--- src/rtl/arm_mem_pkg.sv ---
// Shared types and defaults for the IF/MEM unified-memory port arbiter.
// Optional build macro ARB_ROUND_ROBIN_EN is consumed by mem_arb_select only.
package arm_mem_pkg;

  localparam int unsigned DefaultAw = 32;
  localparam int unsigned DefaultDw = 32;

  typedef enum logic [1:0] {
    StIdle,
    StData,
    StFetch
  } arb_state_e;

  typedef enum logic {
    GntData,
    GntFetch
  } gnt_sel_e;

endpackage

--- src/rtl/mem_arb_select.sv ---
// Eligibility and grant pick for the memory arbiter.
// ARB_ROUND_ROBIN_EN: alternate on ties using a last-grant flag; otherwise data always wins.
module mem_arb_select
  import arm_mem_pkg::*;
(
  input  logic     clk,
  input  logic     rst,
  input  logic     idle,
  input  logic     d_rd,
  input  logic     d_wr,
  input  logic     d_ready,
  input  logic     if_req,
  input  logic     if_ready,
  output logic     gnt_valid,
  output gnt_sel_e gnt_sel
);

  logic d_elig;
  logic f_elig;

  // A port whose ready pulse is high this cycle is retiring and must not be re-granted.
  assign d_elig    = (d_rd | d_wr) & ~d_ready;
  assign f_elig    = if_req & ~if_ready;
  assign gnt_valid = idle & (d_elig | f_elig);

`ifdef ARB_ROUND_ROBIN_EN
  gnt_sel_e last_gnt_q;

  always_comb begin
    if (d_elig && f_elig) begin
      gnt_sel = (last_gnt_q == GntFetch) ? GntData : GntFetch;
    end else if (d_elig) begin
      gnt_sel = GntData;
    end else begin
      gnt_sel = GntFetch;
    end
  end

  // Reset to fetch so data takes the first tie.
  always_ff @(posedge clk or negedge rst) begin
    if (!rst) begin
      last_gnt_q <= GntFetch;
    end else if (gnt_valid) begin
      last_gnt_q <= gnt_sel;
    end
  end
`else
  logic unused_rr;
  assign unused_rr = ^{clk, rst};
  assign gnt_sel   = d_elig ? GntData : GntFetch;
`endif

endmodule

--- src/rtl/mem_port_arbiter.sv ---
// Shares one variable-latency memory between the IF fetch port and the MEM data port.
// Tie policy set by ARB_ROUND_ROBIN_EN (see mem_arb_select); all outputs are registered.
module mem_port_arbiter
  import arm_mem_pkg::*;
#(
  parameter int unsigned AW = DefaultAw,
  parameter int unsigned DW = DefaultDw
) (
  input  logic          clk,
  input  logic          rst,
  input  logic          if_req,
  input  logic [AW-1:0] if_addr,
  output logic [DW-1:0] if_rdata,
  output logic          if_ready,
  input  logic          d_rd,
  input  logic          d_wr,
  input  logic [AW-1:0] d_addr,
  input  logic [DW-1:0] d_wdata,
  output logic [DW-1:0] d_rdata,
  output logic          d_ready,
  output logic          mem_req,
  output logic          mem_we,
  output logic [AW-1:0] mem_addr,
  output logic [DW-1:0] mem_wdata,
  input  logic [DW-1:0] mem_rdata,
  input  logic          mem_ack
);

  arb_state_e state_q;
  logic       idle;
  logic       gnt_valid;
  gnt_sel_e   gnt_sel;

  assign idle = (state_q == StIdle);

  mem_arb_select u_select (
    .clk      (clk),
    .rst      (rst),
    .idle     (idle),
    .d_rd     (d_rd),
    .d_wr     (d_wr),
    .d_ready  (d_ready),
    .if_req   (if_req),
    .if_ready (if_ready),
    .gnt_valid(gnt_valid),
    .gnt_sel  (gnt_sel)
  );

  always_ff @(posedge clk or negedge rst) begin
    if (!rst) begin
      state_q   <= StIdle;
      mem_req   <= 1'b0;
      mem_we    <= 1'b0;
      mem_addr  <= '0;
      mem_wdata <= '0;
      if_rdata  <= '0;
      d_rdata   <= '0;
      if_ready  <= 1'b0;
      d_ready   <= 1'b0;
    end else begin
      if_ready <= 1'b0;
      d_ready  <= 1'b0;
      unique case (state_q)
        StIdle: begin
          // An ack arriving here is stale and deliberately ignored.
          if (gnt_valid) begin
            mem_req <= 1'b1;
            if (gnt_sel == GntData) begin
              state_q   <= StData;
              mem_we    <= d_wr;
              mem_addr  <= d_addr;
              mem_wdata <= d_wdata;
            end else begin
              state_q  <= StFetch;
              mem_we   <= 1'b0;
              mem_addr <= if_addr;
            end
          end
        end
        StData: begin
          if (mem_ack) begin
            state_q <= StIdle;
            mem_req <= 1'b0;
            d_ready <= 1'b1;
            if (!mem_we) begin
              d_rdata <= mem_rdata;
            end
          end
        end
        StFetch: begin
          if (mem_ack) begin
            state_q  <= StIdle;
            mem_req  <= 1'b0;
            if_ready <= 1'b1;
            if_rdata <= mem_rdata;
          end
        end
        default: begin
          state_q <= StIdle;
          mem_req <= 1'b0;
        end
      endcase
    end
  end

endmodule

--- config.mk ---
export PLATFORM = ihp-sg13g2
export DESIGN_NAME = mem_port_arbiter
export DESIGN_NICKNAME = d
export VERILOG_FILES = /design/src/rtl/arm_mem_pkg.sv /design/src/rtl/mem_arb_select.sv /design/src/rtl/mem_port_arbiter.sv
export SDC_FILE = /design/constraint.sdc
export NUM_CORES = 1
export LEC_CHECK = 0
export BUFFER_PORTS_ARGS = -buffer_cell sg13g2_buf_2
export CORE_MARGIN = 25
export CORE_UTILIZATION = 49
export DETAILED_ROUTE_END_ITERATION = 6
export HOLD_SLACK_MARGIN = 0.1
export PLACE_DENSITY = 0.81
export SLEW_MARGIN = 5
export SYNTH_ARGS = -nofsm -noshare
export SYNTH_HDL_FRONTEND = slang
export SYNTH_SLANG_ARGS = --single-unit
--- constraint.sdc ---
create_clock -name clk -period 1.3 [get_ports clk]
set_clock_uncertainty 0.15 [all_clocks]
set_input_delay 0.13 -clock clk [delete_from_list [all_inputs] [get_ports clk]]
set_output_delay 0.13 -clock clk [all_outputs]
set_load 0.01 [all_outputs]
==> impl_metrics.env, run 1 <==
export IMPL_outcome="finished with violations"
export IMPL_violations="max-fanout violations"
export IMPL_maxSlewHeadroom_pct=89.9
export IMPL_yosysMostFrequentCell="dfrbpq_1"
export IMPL_cts_inserted_buffers=49
export IMPL_dp_hpwl_um=22300
export IMPL_synth_top_area_share_pct=61.6
export IMPL_crit_type="in -> reg"
export IMPL_cp_end_kind="register"
export IMPL_port_buffers=265
export IMPL_antenna_cells=0
export IMPL_ys_seq_elements=134
export IMPL_fin_cells=951
export IMPL_multi_input_comb_area_sq_mm=0.00326
export IMPL_clkSinkCount=134
export IMPL_design_core_area_sq_mm=0.0211
export IMPL_io_pins=266
export IMPL_clk_pin_slew_worst_paths_ns=0.03
export IMPL_max_freq_ghz=0.804
export IMPL_vias=5695
export IMPL_final_setup_viol_count=0
export IMPL_dr_wl_metal4_um=2820
export IMPL_period_minus_slack_ns=1.24
export IMPL_rows=38
export IMPL_overflow=0
export IMPL_die_width_um=198
export IMPL_grt_antenna_before_repair=0
export IMPL_routed_wirelength_um=34400
export IMPL_synthesis_area_sq_mm=0.0107
export IMPL_drt_iter0_markers=512
export IMPL_grt_pass1_vias=6162
export IMPL_worstSkewPairLatency_ns=0.36
export IMPL_area_growth_syn_to_layout_pct=58.4
export IMPL_finalSetupTns_ns=0
export IMPL_cts_tree="done"
export IMPL_htree_levels=5
export IMPL_timing_final_crit_share_pct=95.7
export IMPL_dieArea_sq_mm=0.0390
export IMPL_die_h_um=198
export IMPL_gp_congestion=0.606
export IMPL_startpoint="d_wr"
export IMPL_final_antenna_net_count=0
export IMPL_grt_max_degree=17
export IMPL_wl_per_cell_um=36.2
export IMPL_yosysSeqAreaShare_pct=61.6
export IMPL_synth_area_leader_cell="dfrbpq_1"
export IMPL_synth_flop_cell="dfrbpq_1"
export IMPL_postPlaceCellArea_sq_mm=0.0131
export IMPL_crit_fanout=7
export IMPL_drv_fanout=1
export IMPL_placed_cells=762
export IMPL_vdd_drop_max_mv=14.3
export IMPL_start_util_pct=50.5
export IMPL_hp_start="mem_addr[30]$_DFFE_PN0P_"
export IMPL_synthTopCellsByCount="dfrbpq_1, mux2_1, nor2_1"
export IMPL_grt_pass1_wl_um=49600
export IMPL_root_buffer="buf_8"
export IMPL_fillCellCount=663
export IMPL_fin_nets=1081
export IMPL_rsz0062_at_grt="no"
export IMPL_ys_warnings_count=1
export IMPL_finalMaxSlewViolations=0
export IMPL_min_path_type="reg -> reg"
export IMPL_drive_above_1_share_pct=36.5
export IMPL_wl_metal2_um=18200
export IMPL_via_per_inst=5.99
export IMPL_stdcell_area_sq_mm=0.0169
export IMPL_syn_avg_cell_area_sq_um=23.5
export IMPL_finalHoldViolations=0
export IMPL_cts_buffer_depth=3
export IMPL_synth_cell_types=23
export IMPL_nWellTaps=0
export IMPL_drc_errors=0
export IMPL_syn_num_nets=588
export IMPL_synth_cells=454
export IMPL_power_density_mw_per_mm2=1160
export IMPL_worst_pin_slew_ns=0.253
export IMPL_routed_wl_metal3_um=13400
export IMPL_drv_cap=0
export IMPL_seq_area_sq_mm=0.00656
export IMPL_track_usage_pct=11.6
export IMPL_first_pass_iters=4
export IMPL_startpoint_type="input pin"
export IMPL_cp_arrival_ns=1.31
export IMPL_reg2reg_from="state_q[0]$_DFFE_PN0P_"
export IMPL_cp_required_ns=1.37
export IMPL_leakagePower_nw=471
export IMPL_synthTopCellsByArea="dfrbpq_1, mux2_1, a21o_1"
## path summary, 6_finish.rpt
check	slack [ns]	endpoint	cells after the start
min	0.14	mem_addr[30]$_DFFE_PN0P_	2
max	0.06	mem_addr[0]$_DFFE_PN0P_	8
max in group asynchronous	0.25	d_rdata[2]$_DFFE_PN0P_	4
min reg2reg	0.14	mem_addr[30]$_DFFE_PN0P_	2
max reg2reg	0.07	d_rdata[16]$_DFFE_PN0P_	6
min in group asynchronous	0.23	if_rdata[16]$_DFFE_PN0P_	2
## per-layer routing
metal	part of all wire (%)	vias to the layer above	global-route usage, %
Metal5	0	-	0
Metal4	8.2	0	2.38
Metal3	39	271	16.0
Metal2	53	2749	29.7
Metal1	-	2675	-
## registers in the layout, indices dropped and copies added (netlist names)
name	flops
mem_wdata	32
d_rdata	32
mem_we	1
if_rdata	32
mem_req	1
state_q	2
d_ready	1
if_ready	1
mem_addr	32
## cell usage in the layout (no fill, tap or decap), drive strengths merged
cell type and instances:
nand2 1, a21oi 1, a22oi 34, nor3 34
nor2 39, dlygate4sd3 133, mux2 97, inv 41
buf 395, o21ai 3, nand2b 2, dfrbpq 134
and3 1, a21o 32, or2 1, nor2b 3
## cells by family (layout without fill, tap and decap cells)
logic type,Yosys count,in the layout,share of synthesized area (%)
simple gates,81,81,6.45
flops,134,134,61.6
compound gates,70,70,7.61
buf+inv,72,569,7.85
mux,97,97,16.5
## final cells by class
cell class              count  area share, %
flip-flops and latches    134           38.9
repair buffers            479           31.5
multi-input cells         248           19.3
clock buffers              49           8.91
inverters                  35           1.15
clock inverters             6          0.193
## power by group
part           total, mW  switching, mW  internal (mW)
Sequential          9.06          0.750           8.31
Clock               5.21           1.55           3.65
Combinational       5.40           2.52           2.87
Total               19.7           4.82           14.8
## through the flow
| step | worst slack, ns | hold WS [ns] | utilization, % | total power [mW] |
|---|---|---|---|---|
| floorplan | 0.229 | 0.0684 | - | 11.7 |
| finish | 0.0555 | 0.143 | 80.0 | 19.7 |
| detailed placement | -0.0177 | 0.131 | 62.3 | 14.0 |
| global placement | 0.0418 | 0.129 | 62.3 | 13.9 |
| CTS | 0.0382 | 0.139 | 80.0 | 19.5 |
| global route | 0.00114 | 0.159 | 80.0 | 20.4 |
## timing repair
action,4_1_cts,5_1_grt
setup buffers,1,0
setup endpoints to repair,17,15
gates resized for setup,1,6
hold buffers,133,0
cloned,0,0
hold endpoints to repair,158,0
## critical path, stage by stage
cell	delay, ns
dlygate4sd3_1	0.37
buf_2	0.09
nor2_2	0.08
buf_1	0.18
buf_1	0.18
nor3_1	0.06
a21o_1	0.12
a22oi_1	0.11
No activity file was read; power rests on OpenSTA's default activity.
==> inputs of run 2 (changes only) <==
--- a/config.mk
+++ b/config.mk
@@ -7,10 +7,10 @@
 export LEC_CHECK = 0
 export BUFFER_PORTS_ARGS = -buffer_cell sg13g2_buf_2
 export CORE_MARGIN = 25
-export CORE_UTILIZATION = 49
+export CORE_UTILIZATION = 50
 export DETAILED_ROUTE_END_ITERATION = 6
 export HOLD_SLACK_MARGIN = 0.1
-export PLACE_DENSITY = 0.81
+export PLACE_DENSITY = 0.82
 export SLEW_MARGIN = 5
 export SYNTH_ARGS = -nofsm -noshare
 export SYNTH_HDL_FRONTEND = slang
==> constraint.sdc (replaced) <==
create_clock -name clk -period 1.5 [get_ports clk]
set_clock_uncertainty 0.15 [all_clocks]
set_input_delay 0.075 -clock clk [delete_from_list [all_inputs] [get_ports clk]]
set_output_delay 0.075 -clock clk [all_outputs]
set_load 0.01 [all_outputs]
==> impl_metrics.env, run 2 (synthesis results as in run 1) <==
export IMPL_outcome="finished with violations"
export IMPL_violations="max-fanout violations"
export IMPL_design_core_area_sq_mm=0.0209
export IMPL_intPower_mw=12.9
export IMPL_htree_levels=5
export IMPL_root_buffer="buf_8"
export IMPL_finalMaxSlewViolations=0
export IMPL_wl_per_cell_um=35.4
export IMPL_cts_buffer_depth=3
export IMPL_p_switching_mw=4.15
export IMPL_via_per_inst=5.98
export IMPL_placed_cells=757
export IMPL_final_setup_viol_count=0
export IMPL_cp_slowest_stage_delay_ns=0.38
export IMPL_dp_hpwl_um=22000
export IMPL_first_pass_iters=4
export IMPL_port_buffers=265
export IMPL_min_path_type="in -> reg"
export IMPL_vias=5720
export IMPL_crit_end="mem_addr[1]$_DFFE_PN0P_"
export IMPL_finalPower_mw=17.1
export IMPL_drv_cap=0
export IMPL_finalSetupTns_ns=0
export IMPL_worstSkewPairLatency_ns=0.35
export IMPL_startpoint="d_ready$_DFF_PN0_"
export IMPL_grt_pass1_vias=5933
export IMPL_leakagePower_nw=459
export IMPL_crit_type="reg -> reg"
export IMPL_vdd_drop_max_mv=9.70
export IMPL_rows=38
export IMPL_rsz0062_at_grt="no"
export IMPL_startpoint_type="register"
export IMPL_dieArea_sq_mm=0.0384
export IMPL_drv_fanout=1
export IMPL_io_pins=266
export IMPL_crit_fanout=8
export IMPL_routed_wirelength_um=33900
export IMPL_max_freq_ghz=0.687
export IMPL_cp_end_kind="register"
export IMPL_grt_pass1_wl_um=48700
export IMPL_worst_pin_slew_ns=0.242
export IMPL_pwr_share_clk_pct=26.2
export IMPL_layout_common_cells="buf_2, dlygate4sd3_1, dfrbpq_1"
export IMPL_reg2reg_to="mem_addr[1]$_DFFE_PN0P_"
export IMPL_die_width_um=196
export IMPL_path_cells="or2_2 > buf_1 > a21o_1 > dlygate4sd3_1 > a22oi_1"
export IMPL_cts_tree="done"
export IMPL_start_util_pct=51.0
export IMPL_antenna_cells=0
export IMPL_drt_iter0_markers=426
export IMPL_r2r_setup_slack_ns=0.04
export IMPL_clk_pin_slew_worst_paths_ns=0.02
export IMPL_die_h_um=196
export IMPL_grt_antenna_before_repair=0
export IMPL_track_usage_pct=11.4
export IMPL_cp_required_ns=1.57
export IMPL_overflow=0
export IMPL_nWellTaps=0
export IMPL_maxSlewHeadroom_pct=90.3
export IMPL_cp_arrival_ns=1.52
export IMPL_area_growth_syn_to_layout_pct=58.6
export IMPL_slowest_stage="dlygate4sd3_1"
export IMPL_final_antenna_net_count=0
export IMPL_combPwrFrac_pct=27.7
export IMPL_clkSinkCount=134
export IMPL_fin_cells=957
export IMPL_fillCellCount=635
export IMPL_final_common_cell="buf_2"
export IMPL_ff2ff_path_depth=5
export IMPL_drc_errors=0
export IMPL_drive_above_1_share_pct=35.4
export IMPL_switching_share_pct=24.3
export IMPL_gp_congestion=0.609
export IMPL_period_minus_slack_ns=1.46
export IMPL_fin_nets=1087
export IMPL_reg2reg_from="d_ready$_DFF_PN0_"
export IMPL_finalHoldViolations=0
export IMPL_grt_max_degree=17
export IMPL_cts_inserted_buffers=49
export IMPL_power_density_mw_per_mm2=1010
export IMPL_timing_final_crit_share_pct=97.0
export IMPL_seq_power_share_pct=46.1
## run 2: repair_timing
item / CTS / global route
hold buffers: 140 / 0
setup buffers: 0 / 6
resized for setup: 0 / 6
endpoints found under the setup margin: 0 / 13
hold endpoints to repair: 165 / 0
## run 2: final cells by class
type | count | area [sq um] | area share (%)
inverters | 35 | 194 | 1.15
repair buffers | 485 | 5340 | 31.6
clock buffers | 49 | 1500 | 8.90
clock inverters | 6 | 32.7 | 0.193
flip-flops and latches | 134 | 6560 | 38.8
multi-input cells | 248 | 3270 | 19.3
## run 2: worst min path at each step
stage                  start                   endpoint  cells past startpoint
2_1_floorplan        mem_ack          d_ready$_DFF_PN0_                      2
3_3_place_gp         mem_ack          d_ready$_DFF_PN0_                      3
3_5_place_dp     d_wdata[16]  mem_wdata[16]$_DFFE_PN0P_                      2
4_1_cts          d_wdata[18]  mem_wdata[18]$_DFFE_PN0P_                      3
5_1_grt        mem_rdata[27]   if_rdata[27]$_DFFE_PN0P_                      3
6_report        mem_rdata[6]    if_rdata[6]$_DFFE_PN0P_                      3
## run 2: metal layers
metal   up-vias  routed length (um)  track usage [%]
Metal1     2690                   -                -
Metal2     2725               17700             30.2
Metal3      302               13100             15.4
Metal4        3                3090             2.10
Metal5        -                   3                0
## run 2: critical path, delay by kind of cell (launching register included)
family / cells / cell delay, ns
AOI/OAI and AO/OA: 2 / 0.23
buffers and inverters: 2 / 0.49
DFF: 1 / 0.24
and+or+nand+nor: 1 / 0.21
## run 2: metrics by stage
step	utilization (%)	cell area (sq um)	hold WS (ns)	setup slack (ns)
floorplan	-	10700	0.0134	0.429
finish	80.9	16900	0.131	0.0444
detailed placement	62.4	13000	0.120	0.0552
CTS	80.7	16900	0.105	0.0365
global route	80.9	16900	0.105	0.00290
global placement	62.4	13000	0.111	0.156
## run 2: power groups by stage
stage / combinational, mW / sequential [mW] / clock, mW
4_1_cts: 4.62 / 7.83 / 4.49
3_5_place_dp: 4.27 / 7.83 / 0
2_1_floorplan: 2.13 / 8.04 / 0
5_1_grt: 5.07 / 8.00 / 4.67
6_report: 4.73 / 7.87 / 4.46
3_3_place_gp: 4.14 / 7.79 / 0
==> inputs of run 3 (changes only) <==
--- a/config.mk
+++ b/config.mk
@@ -5,12 +5,14 @@
 export SDC_FILE = /design/constraint.sdc
 export NUM_CORES = 1
 export LEC_CHECK = 0
+export ABC_CLOCK_PERIOD_IN_PS = 1500
 export BUFFER_PORTS_ARGS = -buffer_cell sg13g2_buf_2
 export CORE_MARGIN = 25
 export CORE_UTILIZATION = 50
 export DETAILED_ROUTE_END_ITERATION = 6
 export HOLD_SLACK_MARGIN = 0.1
 export PLACE_DENSITY = 0.82
+export REMOVE_ABC_BUFFERS = 1
 export SLEW_MARGIN = 5
 export SYNTH_ARGS = -nofsm -noshare
 export SYNTH_HDL_FRONTEND = slang
==> impl_metrics.env, run 3 (synthesis results as in run 1) <==
export IMPL_grt_antenna_before_repair=0
export IMPL_antenna_cells=0
export IMPL_dp_hpwl_um=22100
export IMPL_grt_pass1_vias=5956
export IMPL_period_minus_slack_ns=1.46
export IMPL_cts_inserted_buffers=49
export IMPL_wl_per_cell_um=37.3
export IMPL_outcome="finished with violations"
export IMPL_grt_pass1_wl_um=50400
export IMPL_drv_cap=0
export IMPL_vias=5780
export IMPL_cts_tree="done"
export IMPL_power_density_mw_per_mm2=1020
export IMPL_multi_input_comb_area_sq_mm=0.00326
export IMPL_grt_max_degree=17
export IMPL_drv_fanout=1
export IMPL_area_growth_syn_to_layout_pct=58.1
export IMPL_via_per_inst=6.07
export IMPL_placed_cells=757
export IMPL_first_pass_iters=5
export IMPL_path_cells="buf_1 > nor3_1 > dlygate4sd3_1 > a21o_1 > a22oi_1"
export IMPL_vdd_drop_max_mv=11.7
export IMPL_nWellTaps=0
export IMPL_finalPower_mw=17.1
export IMPL_final_setup_viol_count=0
export IMPL_violations="max-fanout violations"
export IMPL_fin_nets=1083
export IMPL_routed_wirelength_um=35500
export IMPL_layout_common_cells="buf_2, dlygate4sd3_1, dfrbpq_1"
export IMPL_clkSinkCount=134
export IMPL_post_place_ws_ns=0.167
export IMPL_cp_required_ns=1.58
export IMPL_finalHoldViolations=0
export IMPL_cts_buffer_depth=3
export IMPL_final_antenna_net_count=0
export IMPL_slowest_stage="dlygate4sd3_1"
export IMPL_root_buffer="buf_8"
export IMPL_rows=38
export IMPL_finalMaxSlewViolations=0
export IMPL_fin_cells=953
export IMPL_clk_pin_slew_worst_paths_ns=0.03
export IMPL_postLayoutSetupSlackWorst_ns=0.0384
export IMPL_io_pins=266
export IMPL_track_usage_pct=12.0
export IMPL_maxSlewHeadroom_pct=89.1
export IMPL_design_core_area_sq_mm=0.0209
export IMPL_whs_ns=0.122
export IMPL_fillCellCount=644
export IMPL_drc_errors=0
export IMPL_leakagePower_nw=460
export IMPL_die_h_um=196
export IMPL_drt_iter0_markers=478
export IMPL_min_path_type="in -> reg"
export IMPL_cp_num_buf_inv=2
export IMPL_worst_pin_slew_ns=0.273
export IMPL_rsz0062_at_grt="no"
export IMPL_final_common_cell="buf_2"
export IMPL_crit_type="reg -> reg"
export IMPL_crit_fanout=7
export IMPL_worstSkewPairLatency_ns=0.36
export IMPL_port_buffers=265
export IMPL_start_util_pct=51.0
export IMPL_gp_congestion=0.602
export IMPL_dieArea_sq_mm=0.0384
export IMPL_cp_slowest_stage_delay_ns=0.46
export IMPL_die_width_um=196
export IMPL_cp_end_kind="register"
export IMPL_critPathTopFamily="buffers and inverters"
export IMPL_max_freq_ghz=0.684
export IMPL_overflow=0
export IMPL_drive_above_1_share_pct=35.2
export IMPL_startpoint_type="register"
export IMPL_timing_final_crit_share_pct=97.4
export IMPL_seq_area_sq_mm=0.00656
export IMPL_htree_levels=5
export IMPL_cp_arrival_ns=1.54
run 3: tightest hold or removal path: stages:
cell and delay [ns]:
dlygate4sd3_1 0.35, buf_2 0.07, mux2_1 0.08
run 3: final timing paths:
check | slack, ns | endpoint | start | cells after the start
worst max-delay path | 0.04 | mem_addr[4]$_DFFE_PN0P_ | d_ready$_DFF_PN0_ | 5
worst min-delay path | 0.12 | mem_wdata[3]$_DFFE_PN0P_ | d_wdata[3] | 3
worst max register to register | 0.04 | mem_addr[4]$_DFFE_PN0P_ | d_ready$_DFF_PN0_ | 5
worst min register to register | 0.15 | mem_addr[28]$_DFFE_PN0P_ | mem_addr[28]$_DFFE_PN0P_ | 2
max in group asynchronous | 0.42 | if_rdata[0]$_DFFE_PN0P_ | rst | 4
min in group asynchronous | 0.36 | mem_wdata[28]$_DFFE_PN0P_ | rst | 3
run 3: metal layers:
| metal | vias up | global-route usage [%] | wire length, um |
|---|---|---|---|
| Metal1 | 2686 | - | - |
| Metal2 | 2830 | 31.4 | 18800 |
| Metal3 | 262 | 16.9 | 14400 |
| Metal4 | 2 | 1.45 | 2370 |
| Metal5 | - | 0 | 9 |
run 3: final cells by class:
type | instances | share of cell area [%]
multi-input combinational | 248 | 19.3
inverter | 35 | 1.15
clock buffer | 49 | 8.92
timing repair buffer | 481 | 31.4
clock inverter | 6 | 0.194
sequential | 134 | 38.9
run 3: power by group:
part	total [mW]	internal, mW	switching (mW)
Sequential	7.88	7.20	0.686
Combinational	4.69	2.46	2.23
Clock	4.54	3.17	1.38
Total	17.1	12.8	4.29
run 3: through the flow:
stage,util [%],TNS (ns),instance area [sq um]
after floorplan,-,-33.64,10000
after global placement,62.3,0,13000
final,80.7,0,16900
after detailed placement,62.3,0,13000
after CTS,80.6,0,16800
after global routing,80.7,0,16900
run 3: repair_timing:
item	in CTS	in global routing
setup buffers	0	0
hold endpoints to repair	169	1
endpoints found under the setup margin	0	3
hold buffers	140	1
resized for setup	0	2
